$ cat config.mk
export PLATFORM = ihp-sg13g2
export DESIGN_NAME = dmem_responder
export DESIGN_NICKNAME = d
export VERILOG_FILES = /design/src/rtl/dmem_responder.sv
export SDC_FILE = /design/constraint.sdc
export NUM_CORES = 2
export LEC_CHECK = 0
export BUFFER_PORTS_ARGS = -buffer_cell sg13g2_buf_1
export CAP_MARGIN = 20
export CORE_MARGIN = 20
export CORE_UTILIZATION = 35
export CTS_BUF_LIST = sg13g2_buf_8
export CTS_CLUSTER_DIAMETER = 120
export CTS_CLUSTER_SIZE = 6
export DETAILED_ROUTE_END_ITERATION = 7
export HOLD_SLACK_MARGIN = 0.03
export PLACE_DENSITY_LB_ADDON = 0.05
export SLEW_MARGIN = 15
export SYNTH_ARGS = -nofsm -noshare
export SYNTH_HDL_FRONTEND = slang
export SYNTH_SLANG_ARGS = --single-unit
$ cat constraint.sdc
create_clock -name clk -period 2.09 [get_ports clk]
set_input_delay 0 -clock clk [delete_from_list [all_inputs] [get_ports clk]]
set_output_delay 0 -clock clk [all_outputs]
set_load 0.05 [all_outputs]
$ cat src/rtl/dmem_responder.sv
// Data-memory responder: byte-addressable word array with configurable wait states,
// byte/half/word lane steering, sign/zero extension and misalignment reporting.
module dmem_responder #(
   parameter int ADDR_WIDTH  = 8,
   parameter int WAIT_CYCLES = 2
) (
   input  logic                  clk,
   input  logic                  reset,
   input  logic                  req_valid,
   output logic                  req_ready,
   input  logic                  req_write,
   input  logic [1:0]            req_size,
   input  logic                  req_unsigned,
   input  logic [ADDR_WIDTH-1:0] req_addr,
   input  logic [31:0]           req_wdata,
   output logic                  resp_valid,
   input  logic                  resp_ready,
   output logic [31:0]           resp_rdata,
   output logic                  resp_error,
   output logic [1:0]            dbg_state
);

   localparam int WORDS = 2 ** (ADDR_WIDTH - 2);
   localparam int CW    = (WAIT_CYCLES > 1) ? $clog2(WAIT_CYCLES) : 1;
   localparam logic [CW-1:0] CNT_INIT = (WAIT_CYCLES > 0) ? CW'(WAIT_CYCLES - 1) : '0;

   typedef enum logic [1:0] {
      ST_IDLE = 2'd0,
      ST_WAIT = 2'd1,
      ST_RESP = 2'd2
   } state_t;

   state_t          state, state_next;
   logic [CW-1:0]   cnt;
   logic            do_access, err_resp, accept, req_err;

   logic                  lat_write, lat_unsigned;
   logic [1:0]            lat_size;
   logic [ADDR_WIDTH-1:0] lat_addr;
   logic [31:0]           lat_wdata;

   logic                  acc_write, acc_unsigned;
   logic [1:0]            acc_size;
   logic [ADDR_WIDTH-1:0] acc_addr;
   logic [31:0]           acc_wdata;
   logic [ADDR_WIDTH-3:0] word_idx;
   logic [1:0]            lane;

   logic [31:0] mem [WORDS];
   logic [31:0] rd_word, load_val, wlanes;
   logic [7:0]  rd_byte;
   logic [15:0] rd_half;
   logic [3:0]  be;

   // Both channels: a transfer happens on a rising edge where valid and ready are both 1.
   // req_ready is high only in IDLE; resp_valid is high only in RESP, with data held until resp_ready.
   assign req_ready  = (state == ST_IDLE);
   assign resp_valid = (state == ST_RESP);
   assign dbg_state  = state;
   assign accept     = req_ready && req_valid;

   assign req_err = (req_size == 2'b11) ||
                    (req_size == 2'b01 && req_addr[0]) ||
                    (req_size == 2'b10 && req_addr[1:0] != 2'b00);

   // With zero wait states the access happens on the acceptance edge, straight from the ports.
   assign acc_write    = (state == ST_IDLE) ? req_write    : lat_write;
   assign acc_size     = (state == ST_IDLE) ? req_size     : lat_size;
   assign acc_unsigned = (state == ST_IDLE) ? req_unsigned : lat_unsigned;
   assign acc_addr     = (state == ST_IDLE) ? req_addr     : lat_addr;
   assign acc_wdata    = (state == ST_IDLE) ? req_wdata    : lat_wdata;
   assign word_idx     = acc_addr[ADDR_WIDTH-1:2];
   assign lane         = acc_addr[1:0];

   assign rd_word = mem[word_idx];
   assign rd_byte = rd_word[{lane, 3'b000} +: 8];
   assign rd_half = lane[1] ? rd_word[31:16] : rd_word[15:0];

   always_comb begin
      load_val = 32'h0;
      case (acc_size)
         2'b00:   load_val = acc_unsigned ? {24'h0, rd_byte} : {{24{rd_byte[7]}}, rd_byte};
         2'b01:   load_val = acc_unsigned ? {16'h0, rd_half} : {{16{rd_half[15]}}, rd_half};
         default: load_val = rd_word;
      endcase
   end

   always_comb begin
      be     = 4'b0000;
      wlanes = acc_wdata;
      case (acc_size)
         2'b00: begin
            be     = 4'b0001 << lane;
            wlanes = {4{acc_wdata[7:0]}};
         end
         2'b01: begin
            be     = lane[1] ? 4'b1100 : 4'b0011;
            wlanes = {2{acc_wdata[15:0]}};
         end
         default: be = 4'b1111;
      endcase
   end

   always_comb begin
      state_next = state;
      do_access  = 1'b0;
      err_resp   = 1'b0;
      unique case (state)
         ST_IDLE: begin
            if (req_valid) begin
               if (req_err) begin
                  err_resp   = 1'b1;
                  state_next = ST_RESP;
               end else if (WAIT_CYCLES > 0) begin
                  state_next = ST_WAIT;
               end else begin
                  do_access  = 1'b1;
                  state_next = ST_RESP;
               end
            end
         end
         ST_WAIT: begin
            if (cnt == '0) begin
               do_access  = 1'b1;
               state_next = ST_RESP;
            end
         end
         ST_RESP: begin
            if (resp_ready) state_next = ST_IDLE;
         end
         default: state_next = ST_IDLE;
      endcase
   end

   always_ff @(posedge clk) begin
      if (reset) begin
         state      <= ST_IDLE;
         cnt        <= '0;
         resp_rdata <= 32'h0;
         resp_error <= 1'b0;
      end else begin
         state <= state_next;
         if (accept && !req_err) begin
            cnt <= CNT_INIT;
         end else if (state == ST_WAIT && cnt != '0) begin
            cnt <= cnt - CW'(1);
         end
         if (err_resp) begin
            resp_error <= 1'b1;
            resp_rdata <= 32'h0;
         end else if (do_access) begin
            resp_error <= 1'b0;
            resp_rdata <= acc_write ? 32'h0 : load_val;
         end
      end
   end

   always_ff @(posedge clk) begin
      if (accept) begin
         lat_write    <= req_write;
         lat_size     <= req_size;
         lat_unsigned <= req_unsigned;
         lat_addr     <= req_addr;
         lat_wdata    <= req_wdata;
      end
   end

   // Array has no reset; a commit edge that coincides with reset is suppressed.
   always_ff @(posedge clk) begin
      if (!reset && do_access && acc_write) begin
         for (int i = 0; i < 4; i++) begin
            if (be[i]) mem[word_idx][8*i +: 8] <= wlanes[8*i +: 8];
         end
      end
   end

endmodule

$ cat ihp-sg13g2_excerpts/config.mk
# Excerpt of ihp-sg13g2/config.mk
# The design's config.mk overrides what is set with ?=.
export DONT_USE_CELLS += \
sg13g2_lgcp_1 \
sg13g2_sighold \
sg13g2_slgcp_1 \
sg13g2_dfrbp_2
export IO_PLACER_V ?= Metal2
export IO_PLACER_H ?= Metal3
export CORE_MARGIN ?= 17.5
export PLACE_DENSITY ?= 0.65
export MIN_ROUTING_LAYER    ?= Metal2
export MAX_ROUTING_LAYER    ?= Metal5
$ cat ihp-sg13g2_excerpts/tech.lef
# Excerpt of ihp-sg13g2/lef/sg13g2_tech.lef
LAYER Metal2
  TYPE ROUTING ;
  DIRECTION VERTICAL ;
  PITCH 0.48 ;
  WIDTH 0.20 ;
END Metal2
LAYER Metal3
  TYPE ROUTING ;
  DIRECTION HORIZONTAL ;
  PITCH 0.42 ;
  WIDTH 0.20 ;
END Metal3
LAYER Metal4
  TYPE ROUTING ;
  DIRECTION VERTICAL ;
  PITCH 0.48 ;
  WIDTH 0.20 ;
END Metal4
LAYER Metal5
  TYPE ROUTING ;
  DIRECTION HORIZONTAL ;
  PITCH 0.42 ;
  WIDTH 0.20 ;
END Metal5
# Excerpt of ihp-sg13g2/lef/sg13g2_stdcell.lef
SITE CoreSite
  CLASS CORE ;
  SIZE 0.48 BY 3.78 ;
END CoreSite
$ cat ihp-sg13g2_excerpts/setRC.tcl
# Excerpt of ihp-sg13g2/setRC.tcl
# kohm/um and pF/um, for estimates until the routed wires are extracted.
set_layer_rc -layer Metal2 -resistance 2.53519E-03 -capacitance 1.69121E-04
set_layer_rc -layer Metal3 -resistance 1.54329E-03 -capacitance 1.82832E-04
set_layer_rc -layer Metal4 -resistance 6.31424E-04 -capacitance 1.66454E-04
set_layer_rc -layer Metal5 -resistance 6.84051E-04 -capacitance 8.57431E-05
set_wire_rc -signal -resistance 2.07259E-03 -capacitance 1.73072E-04
set_wire_rc -clock -resistance 2.48603E-03 -capacitance 1.44812E-04
$ cat ihp-sg13g2_excerpts/cells.lib
/* An excerpt, not the whole library; the values are those that the flow read. Cells: for some kinds
   of gate, the type with the most instances after synthesis. Some cells of the worst setup path
   after layout are included. Delay tables are given for some arcs of that path, cut to the rows and
   columns near its slews and loads. Further tables are examples, with their first few index points
   only. Other cells, attributes and tables are omitted. */
/* ihp-sg13g2/lib/sg13g2_stdcell_typ_1p20V_25C.lib */
library (sg13g2_stdcell_typ_1p20V_25C) {
  delay_model : table_lookup;
  capacitive_load_unit (1,pf);
  leakage_power_unit : "1pW";
  time_unit : "1ns";
  voltage_unit : "1V";
  nom_temperature : 25;
  nom_voltage : 1.2;
  operating_conditions (sg13g2_stdcell_typ_1p20V_25C) {
    process : 1;
    temperature : 25;
    voltage : 1.2;
  }
  power_lut_template (POWER_7x7ds1) {
    variable_1 : input_transition_time;
    variable_2 : total_output_net_capacitance;
  }
  lu_table_template (TIMING_DELAY_7x7ds1) {
    variable_1 : input_net_transition;
    variable_2 : total_output_net_capacitance;
  }
  power_lut_template (passive_POWER_7x1ds1) {
    variable_1 : input_transition_time;
  }
  cell (sg13g2_buf_2) {
    area : 9.072;
    pin (X) {
      direction : "output";
      function : "A";
      timing () {
        related_pin : "A";
        timing_sense : positive_unate;
        timing_type : combinational;
        cell_fall (TIMING_DELAY_7x7ds1) {
          index_1 ("0.0186, 0.0966, 0.174, 0.3294");
          index_2 ("0.001, 0.0468");
          values ( \
            "0.0610477, 0.122568", \
            "0.0973287, 0.160149", \
            "0.121182, 0.185907", \
            "0.154834, 0.224317" \
          );
        }
      }
    }
    pin (A) {
      direction : "input";
      capacitance : 0.00261926;
    }
  }
  cell (sg13g2_dfrbpq_1) {
    area : 48.9888;
    cell_leakage_power : 510.516;
    pin (Q) {
      direction : "output";
      function : "IQ";
    }
    pin (CLK) {
      direction : "input";
      capacitance : 0.00276968;
      internal_power () {
        rise_power (passive_POWER_7x1ds1) {
          index_1 ("0.0186, 0.0966, 0.174");
          values ( \
            "0.0110468, 0.0106605, 0.0106869" \
          );
        }
      }
    }
    pin (D) {
      direction : "input";
      capacitance : 0.00141962;
    }
    pin (RESET_B) {
      direction : "input";
      capacitance : 0.00508666;
    }
    ff (IQ,IQN) {
      clear : "RESET_B'";
      clocked_on : "CLK";
      next_state : "D";
    }
  }
  cell (sg13g2_dfrbpq_2) {
    area : 50.8032;
    pin (Q) {
      direction : "output";
      function : "IQ";
      timing () {
        related_pin : "CLK";
        timing_sense : non_unate;
        timing_type : rising_edge;
        cell_fall (TIMING_DELAY_7x7ds1) {
          index_1 ("0.0186, 0.0966");
          index_2 ("0.001, 0.0468");
          values ( \
            "0.166796, 0.229169", \
            "0.204373, 0.266674" \
          );
        }
      }
    }
    pin (CLK) {
      direction : "input";
      capacitance : 0.00277906;
    }
    pin (D) {
      direction : "input";
      capacitance : 0.00142328;
    }
    pin (RESET_B) {
      direction : "input";
      capacitance : 0.00513072;
    }
    ff (IQ,IQN) {
      clear : "RESET_B'";
      clocked_on : "CLK";
      next_state : "D";
    }
  }
  cell (sg13g2_nand2_1) {
    area : 7.2576;
    cell_leakage_power : 81.2456;
    pin (Y) {
      direction : "output";
      function : "!(A*B)";
    }
    pin (A) {
      direction : "input";
      capacitance : 0.00288593;
    }
    pin (B) {
      direction : "input";
      capacitance : 0.00297812;
    }
  }
  cell (sg13g2_nand4_1) {
    area : 10.8864;
    pin (Y) {
      direction : "output";
      function : "!(A*B*C*D)";
      timing () {
        related_pin : "B";
        timing_sense : negative_unate;
        timing_type : combinational;
        cell_fall (TIMING_DELAY_7x7ds1) {
          index_1 ("0.174, 0.3294");
          index_2 ("0.0234, 0.039, 0.0648, 0.108");
          values ( \
            "0.311595, 0.435433, 0.638403, 0.97753", \
            "0.366828, 0.495835, 0.701153, 1.0408" \
          );
        }
      }
    }
    pin (A) {
      direction : "input";
      capacitance : 0.00287103;
    }
    pin (B) {
      direction : "input";
      capacitance : 0.00301034;
    }
    pin (C) {
      direction : "input";
      capacitance : 0.00302907;
    }
    pin (D) {
      direction : "input";
      capacitance : 0.00299934;
    }
  }
  cell (sg13g2_o21ai_1) {
    area : 9.072;
    cell_leakage_power : 126.64;
    pin (Y) {
      direction : "output";
      function : "!((A1+A2)*B1)";
      timing () {
        related_pin : "A2";
        timing_sense : negative_unate;
        timing_type : combinational;
        cell_rise (TIMING_DELAY_7x7ds1) {
          index_1 ("0.0186, 0.0966");
          index_2 ("0.001, 0.0234");
          values ( \
            "0.0584838, 0.216364", \
            "0.0878974, 0.251992" \
          );
        }
      }
      internal_power () {
        related_pin : "B1";
        rise_power (POWER_7x7ds1) {
          index_1 ("0.0186, 0.0966");
          index_2 ("0.001, 0.0234, 0.039");
          values ( \
            "0.00172614, 0.00224959, 0.00224182", \
            "0.00156982, 0.00200902, 0.00204874" \
          );
        }
      }
    }
    pin (A1) {
      direction : "input";
      capacitance : 0.00337155;
    }
    pin (A2) {
      direction : "input";
      capacitance : 0.0033406;
    }
    pin (B1) {
      direction : "input";
      capacitance : 0.00320963;
    }
  }
}
Cells and area after synthesis, for the excerpt's cell types
Instances and area: dfrbpq_1 (count 2128, area 104248.2 um^2); nand2_1 (count 1669, area 12112.9 um^2); o21ai_1 (count 1625, area 14742.0 um^2); buf_2 (count 277, area 2512.9 um^2); nand4_1 (count 205, area 2231.7 um^2); other types (28) (count 3634, area 46541.9 um^2); total (count 9538, area 182389.6 um^2).

Cell delays on the worst setup path of the routed design
Loads are pin plus wire capacitance. Wire resistance can move a delay away from a plain table lookup.

Kind: register -> register. Launch clock arrival: 0.6015 ns.

Arc by arc: dfrbpq_2 (timing arc CLK -> Q, transitions rise -> fall, wire delay to the input 0.0000 ns, input slew 0.0300 ns, fanout 2, load capacitance 0.0075 pF, cell delay 0.1812 ns); or2_2 (timing arc A -> X, transitions fall -> fall, wire delay to the input 0.0001 ns, input slew 0.0259 ns, fanout 4, load capacitance 0.0324 pF, cell delay 0.1769 ns); buf_8 (timing arc A -> X, transitions fall -> fall, wire delay to the input 0.0004 ns, input slew 0.0772 ns, fanout 8, load capacitance 0.0553 pF, cell delay 0.1098 ns); mux2_2 (timing arc S -> X, transitions fall -> fall, wire delay to the input 0.0012 ns, input slew 0.0365 ns, fanout 4, load capacitance 0.0232 pF, cell delay 0.1746 ns); buf_4 (timing arc A -> X, transitions fall -> fall, wire delay to the input 0.0002 ns, input slew 0.0661 ns, fanout 2, load capacitance 0.0341 pF, cell delay 0.1078 ns); buf_8 (timing arc A -> X, transitions fall -> fall, wire delay to the input 0.0014 ns, input slew 0.0406 ns, fanout 8, load capacitance 0.1021 pF, cell delay 0.1070 ns); buf_2 (timing arc A -> X, transitions fall -> fall, wire delay to the input 0.0019 ns, input slew 0.0542 ns, fanout 6, load capacitance 0.0329 pF, cell delay 0.1206 ns); nand3_1 (timing arc C -> Y, transitions fall -> rise, wire delay to the input 0.0004 ns, input slew 0.0628 ns, fanout 1, load capacitance 0.0048 pF, cell delay 0.0609 ns); nand4_1 (timing arc D -> Y, transitions rise -> fall, wire delay to the input 0.0000 ns, input slew 0.0468 ns, fanout 1, load capacitance 0.0076 pF, cell delay 0.1450 ns); buf_2 (timing arc A -> X, transitions fall -> fall, wire delay to the input 0.0001 ns, input slew 0.1178 ns, fanout 1, load capacitance 0.0157 pF, cell delay 0.1240 ns); o21ai_1 (timing arc A1 -> Y, transitions fall -> rise, wire delay to the input 0.0004 ns, input slew 0.0386 ns, fanout 1, load capacitance 0.0158 pF, cell delay 0.1782 ns); nand4_1 (timing arc B -> Y, transitions rise -> fall, wire delay to the input 0.0004 ns, input slew 0.1878 ns, fanout 1, load capacitance 0.0408 pF, cell delay 0.4541 ns); buf_4 (timing arc A -> X, transitions fall -> fall, wire delay to the input 0.0022 ns, input slew 0.4651 ns, fanout 2, load capacitance 0.0091 pF, cell delay 0.1865 ns); o21ai_1 (timing arc A2 -> Y, transitions fall -> rise, wire delay to the input 0.0001 ns, input slew 0.0421 ns, fanout 1, load capacitance 0.0083 pF, cell delay 0.1191 ns); and2_2 (timing arc B -> X, transitions rise -> rise, wire delay to the input 0.0001 ns, input slew 0.1151 ns, fanout 1, load capacitance 0.0308 pF, cell delay 0.1768 ns); a21oi_2 (timing arc A2 -> Y, transitions rise -> fall, wire delay to the input 0.0011 ns, input slew 0.0790 ns, fanout 1, load capacitance 0.0039 pF, cell delay 0.0690 ns); a21o_1 (timing arc B1 -> X, transitions fall -> fall, wire delay to the input 0.0000 ns, input slew 0.0596 ns, fanout 1, load capacitance 0.0028 pF, cell delay 0.1124 ns).

Arrival: 3.2153 ns. Data required time: 2.5637 ns. Slack: -0.6516 ns.

==> results.toml <==
[detailed_routing]
finalWirelength_um = 533100
drcViolationCount = 0
drtAntennaViolNets = 0
num_vias = 82230
dr.pass1.iters = 8
wl_per_cell_um = 39.17
dr.first_iter.drc_count = 4304
viasPerCell = 6.042

[worst_setup_path]
crit_chain = "or2_2, buf_8, mux2_2, buf_4, buf_8, buf_2, nand3_1, nand4_1, buf_2, o21ai_1, nand4_1, buf_4, o21ai_1, and2_2, a21oi_2, a21o_1"
worstPathArrival_ns = 3.22
crit_type = "reg -> reg"
critical_path_required_ns = 2.56
start_kind = "flop"
crit_fanout = 8
crit_path_end_kind = "flop"
cpPeakStageDelay_ns = 0.45
ff2ff_path_depth = 16
crit_path_top_delay_cell = "nand4_1"

[yosys]
ys_seq_area_share_pct = 57.16
syn_area_per_cell_um2 = 19.13
syn_area_um2 = 182400
ys_warn_count = 1
ys_types = 33
synthFlopType = "dfrbpq_1"
synth_seq_cells = 2128
synthCells = 9538

[timing]
fmax_mhz = 364.8
slew_headroom_pct = 81.45
min_period_over_period_pct = 131.2
setup_tns_ns = -146.26
fin_skew_ns = 0.04400
final_hold_viol_count = 0
hold_slack_ns = 0.1734
setup_violations = 1659
rsz0062_at_grt = "true"
drv_fanout = 5
finalWorstSetupSlack_ns = -0.6516
worst_pin_slew_ns = 0.4651
slew_violations = 0
min_period_ns = 2.742

[run_status]
violations = "max-fanout violations, negative setup slack"
status = "finished with violations"

[flow_run]
drv_cap = 0

[placed_design]
placed_cells = 12960
port_buffers = 84
dpl-instance-area_um2 = 217500
dp_hpwl_um = 418100
gp_congestion = 0.4729
post-place-ws_ns = -0.8957

[floorplanning]
tapCellCount = 0
pin_count = 85
core_area_um2 = 518100
initial_core_util_pct = 35.21
dieWidth_um = 761.9
dieArea_um2 = 580600
row_count = 190
die_y_um = 761.9

[cells_and_area]
drive_gt1_share_pct = 16.89
fin_nets = 13620
utilization_pct = 45.13
area_growth_pct = 28.20
finalInstanceArea_um2 = 233900
layoutNonFillerInstCount = 13610

[power]
finalPower_mw = 96.65
leakagePower_nw = 19330
pwr_density_cell_nw_per_um2 = 413.3
vdd_drop_max_mv = 14.51

[grt]
grt_busiest_layer = "Metal2"
overflow = 0
grt_max_degree = 17
track_usage_pct = 11.46
grtUsagemetal2_pct = 25.37
metal4_usage_pct = 0.1376
grt_pass1_wl_um = 743400
metal3_usage_pct = 20.64
antenna_found_initial = 20
grt_pass1_vias = 85350

[min_path]
whs_path_depth = 3
hp-class = "in -> reg"

[clocking]
cts_made_buffers = 425
cts_tree = "done"
cts_sinks = 2128
clock_latency_ns = 0.61
htree_levels = 6
clkTransAtPathRegs_ns = 0.03
ctsRootBufferMaster = "buf_8"
cts_buffer_depth = 4
-- sequential cells by signal, indices dropped and copies added (netlist names) --
signal,count
cnt,1
lat_write,1
dbg_state,2
resp_rdata,32
lat_unsigned,1
lat_addr,8
mem,2048
lat_size,2
lat_wdata,32
resp_error,1
-- worst max-delay path, delay by kind of cell (launching register included) --
kind	cells	cell delay (ns)
AND/OR/NAND/NOR	5	1.01
buffers and inverters	6	0.76
AO/OA/AOI/OAI	4	0.48
flip-flops	1	0.18
multiplexers	1	0.17
-- synthesized netlist by cell type (9+ instances only) --
cell / instances / area (um^2)
dfrbpq_1: 2128 / 104200
nand2_1: 1669 / 12110
o21ai_1: 1625 / 14740
mux2_1: 869 / 15770
a22oi_1: 797 / 8646
nand3_1: 548 / 4971
buf_4: 515 / 7475
buf_1: 300 / 2177
buf_2: 277 / 2513
nand4_1: 205 / 2232
nor3_1: 106 / 961.6
buf_8: 92 / 2170
and2_1: 57 / 517.1
nor2_1: 53 / 384.7
a21oi_1: 51 / 462.7
a221oi_1: 50 / 725.8
a21o_1: 45 / 571.5
nand2b_1: 32 / 290.3
and4_1: 30 / 435.5
inv_1: 17 / 92.53
nor2b_1: 17 / 154.2
or2_1: 16 / 145.2
and3_1: 11 / 139.7
nor4_1: 9 / 97.98
-- placed cells by master (no fill, tap or decap), types with 44 or more instances in the layout --
| cell | instances |
|---|---|
| a221oi_1 | 50 |
| a22oi_1 | 797 |
| and2_1 | 44 |
| buf_1 | 833 |
| buf_16 | 141 |
| buf_2 | 470 |
| buf_4 | 623 |
| buf_8 | 967 |
| dfrbpq_1 | 2126 |
| dlygate4sd3_1 | 88 |
| mux2_1 | 858 |
| nand2_1 | 1667 |
| nand3_1 | 548 |
| nand4_1 | 205 |
| nor3_1 | 85 |
| o21ai_1 | 1625 |
| tiehi | 2128 |
-- area by class of cell --
cell class,instances,area (um^2)
Fill cell,30670,284300
Sequential cell,2128,104300
Multi-Input combinational cell,6205,64020
Timing Repair Buffer,2667,39260
Tie cell,2128,15440
Clock buffer,455,10730
Inverter,17,99.79
Clock inverter,6,32.66
Antenna cell,4,21.77
-- logic make-up (layout without fill, tap and decap cells) --
family / Yosys count / in the layout / share of synthesized area (%)
AND/OR/NAND/NOR: 2768 / 2768 / 12.42
buffers and inverters: 1204 / 3145 / 7.985
other: 1 / 2132 / 0.003979
multiplexers: 869 / 869 / 8.645
AO/OA/AOI/OAI: 2568 / 2568 / 13.79
flip-flops: 2128 / 2128 / 57.16
-- timing repair --
item                                    4_1_cts  5_1_grt
gates resized for setup                     230      190
gates cloned                                  0        0
hold buffers                                 86        2
pin swaps                                   100      104
setup buffers                                49       50
endpoints found under the hold margin       486        2
endpoints found under the setup margin     2080     2080
-- path summary, 6_finish.rpt --
path	end	start	slack, ns
setup reg to reg	resp_rdata[6]	dbg_state[0]	-0.65
hold reg to reg	mem[51][7]	mem[51][7]	0.28
setup / recovery	resp_rdata[6]	dbg_state[0]	-0.65
hold / removal	lat_addr[6]	req_addr[6]	0.17
-- routing by layer --
| metal | vias up | wire length (um) |
|---|---|---|
| Metal4 | 33 | 13080 |
| Metal2 | 39080 | 260000 |
| Metal3 | 1548 | 259400 |
| Metal1 | 41570 | - |
| Metal5 | - | 552 |
-- report_power, final --
group	total (mW)	switching [mW]	internal [mW]
Sequential	56.3	0.260	56.0
Combinational	12.4	6.96	5.42
Clock	28.0	12.0	15.9
Note: power is estimated with default switching activity, not from simulation.
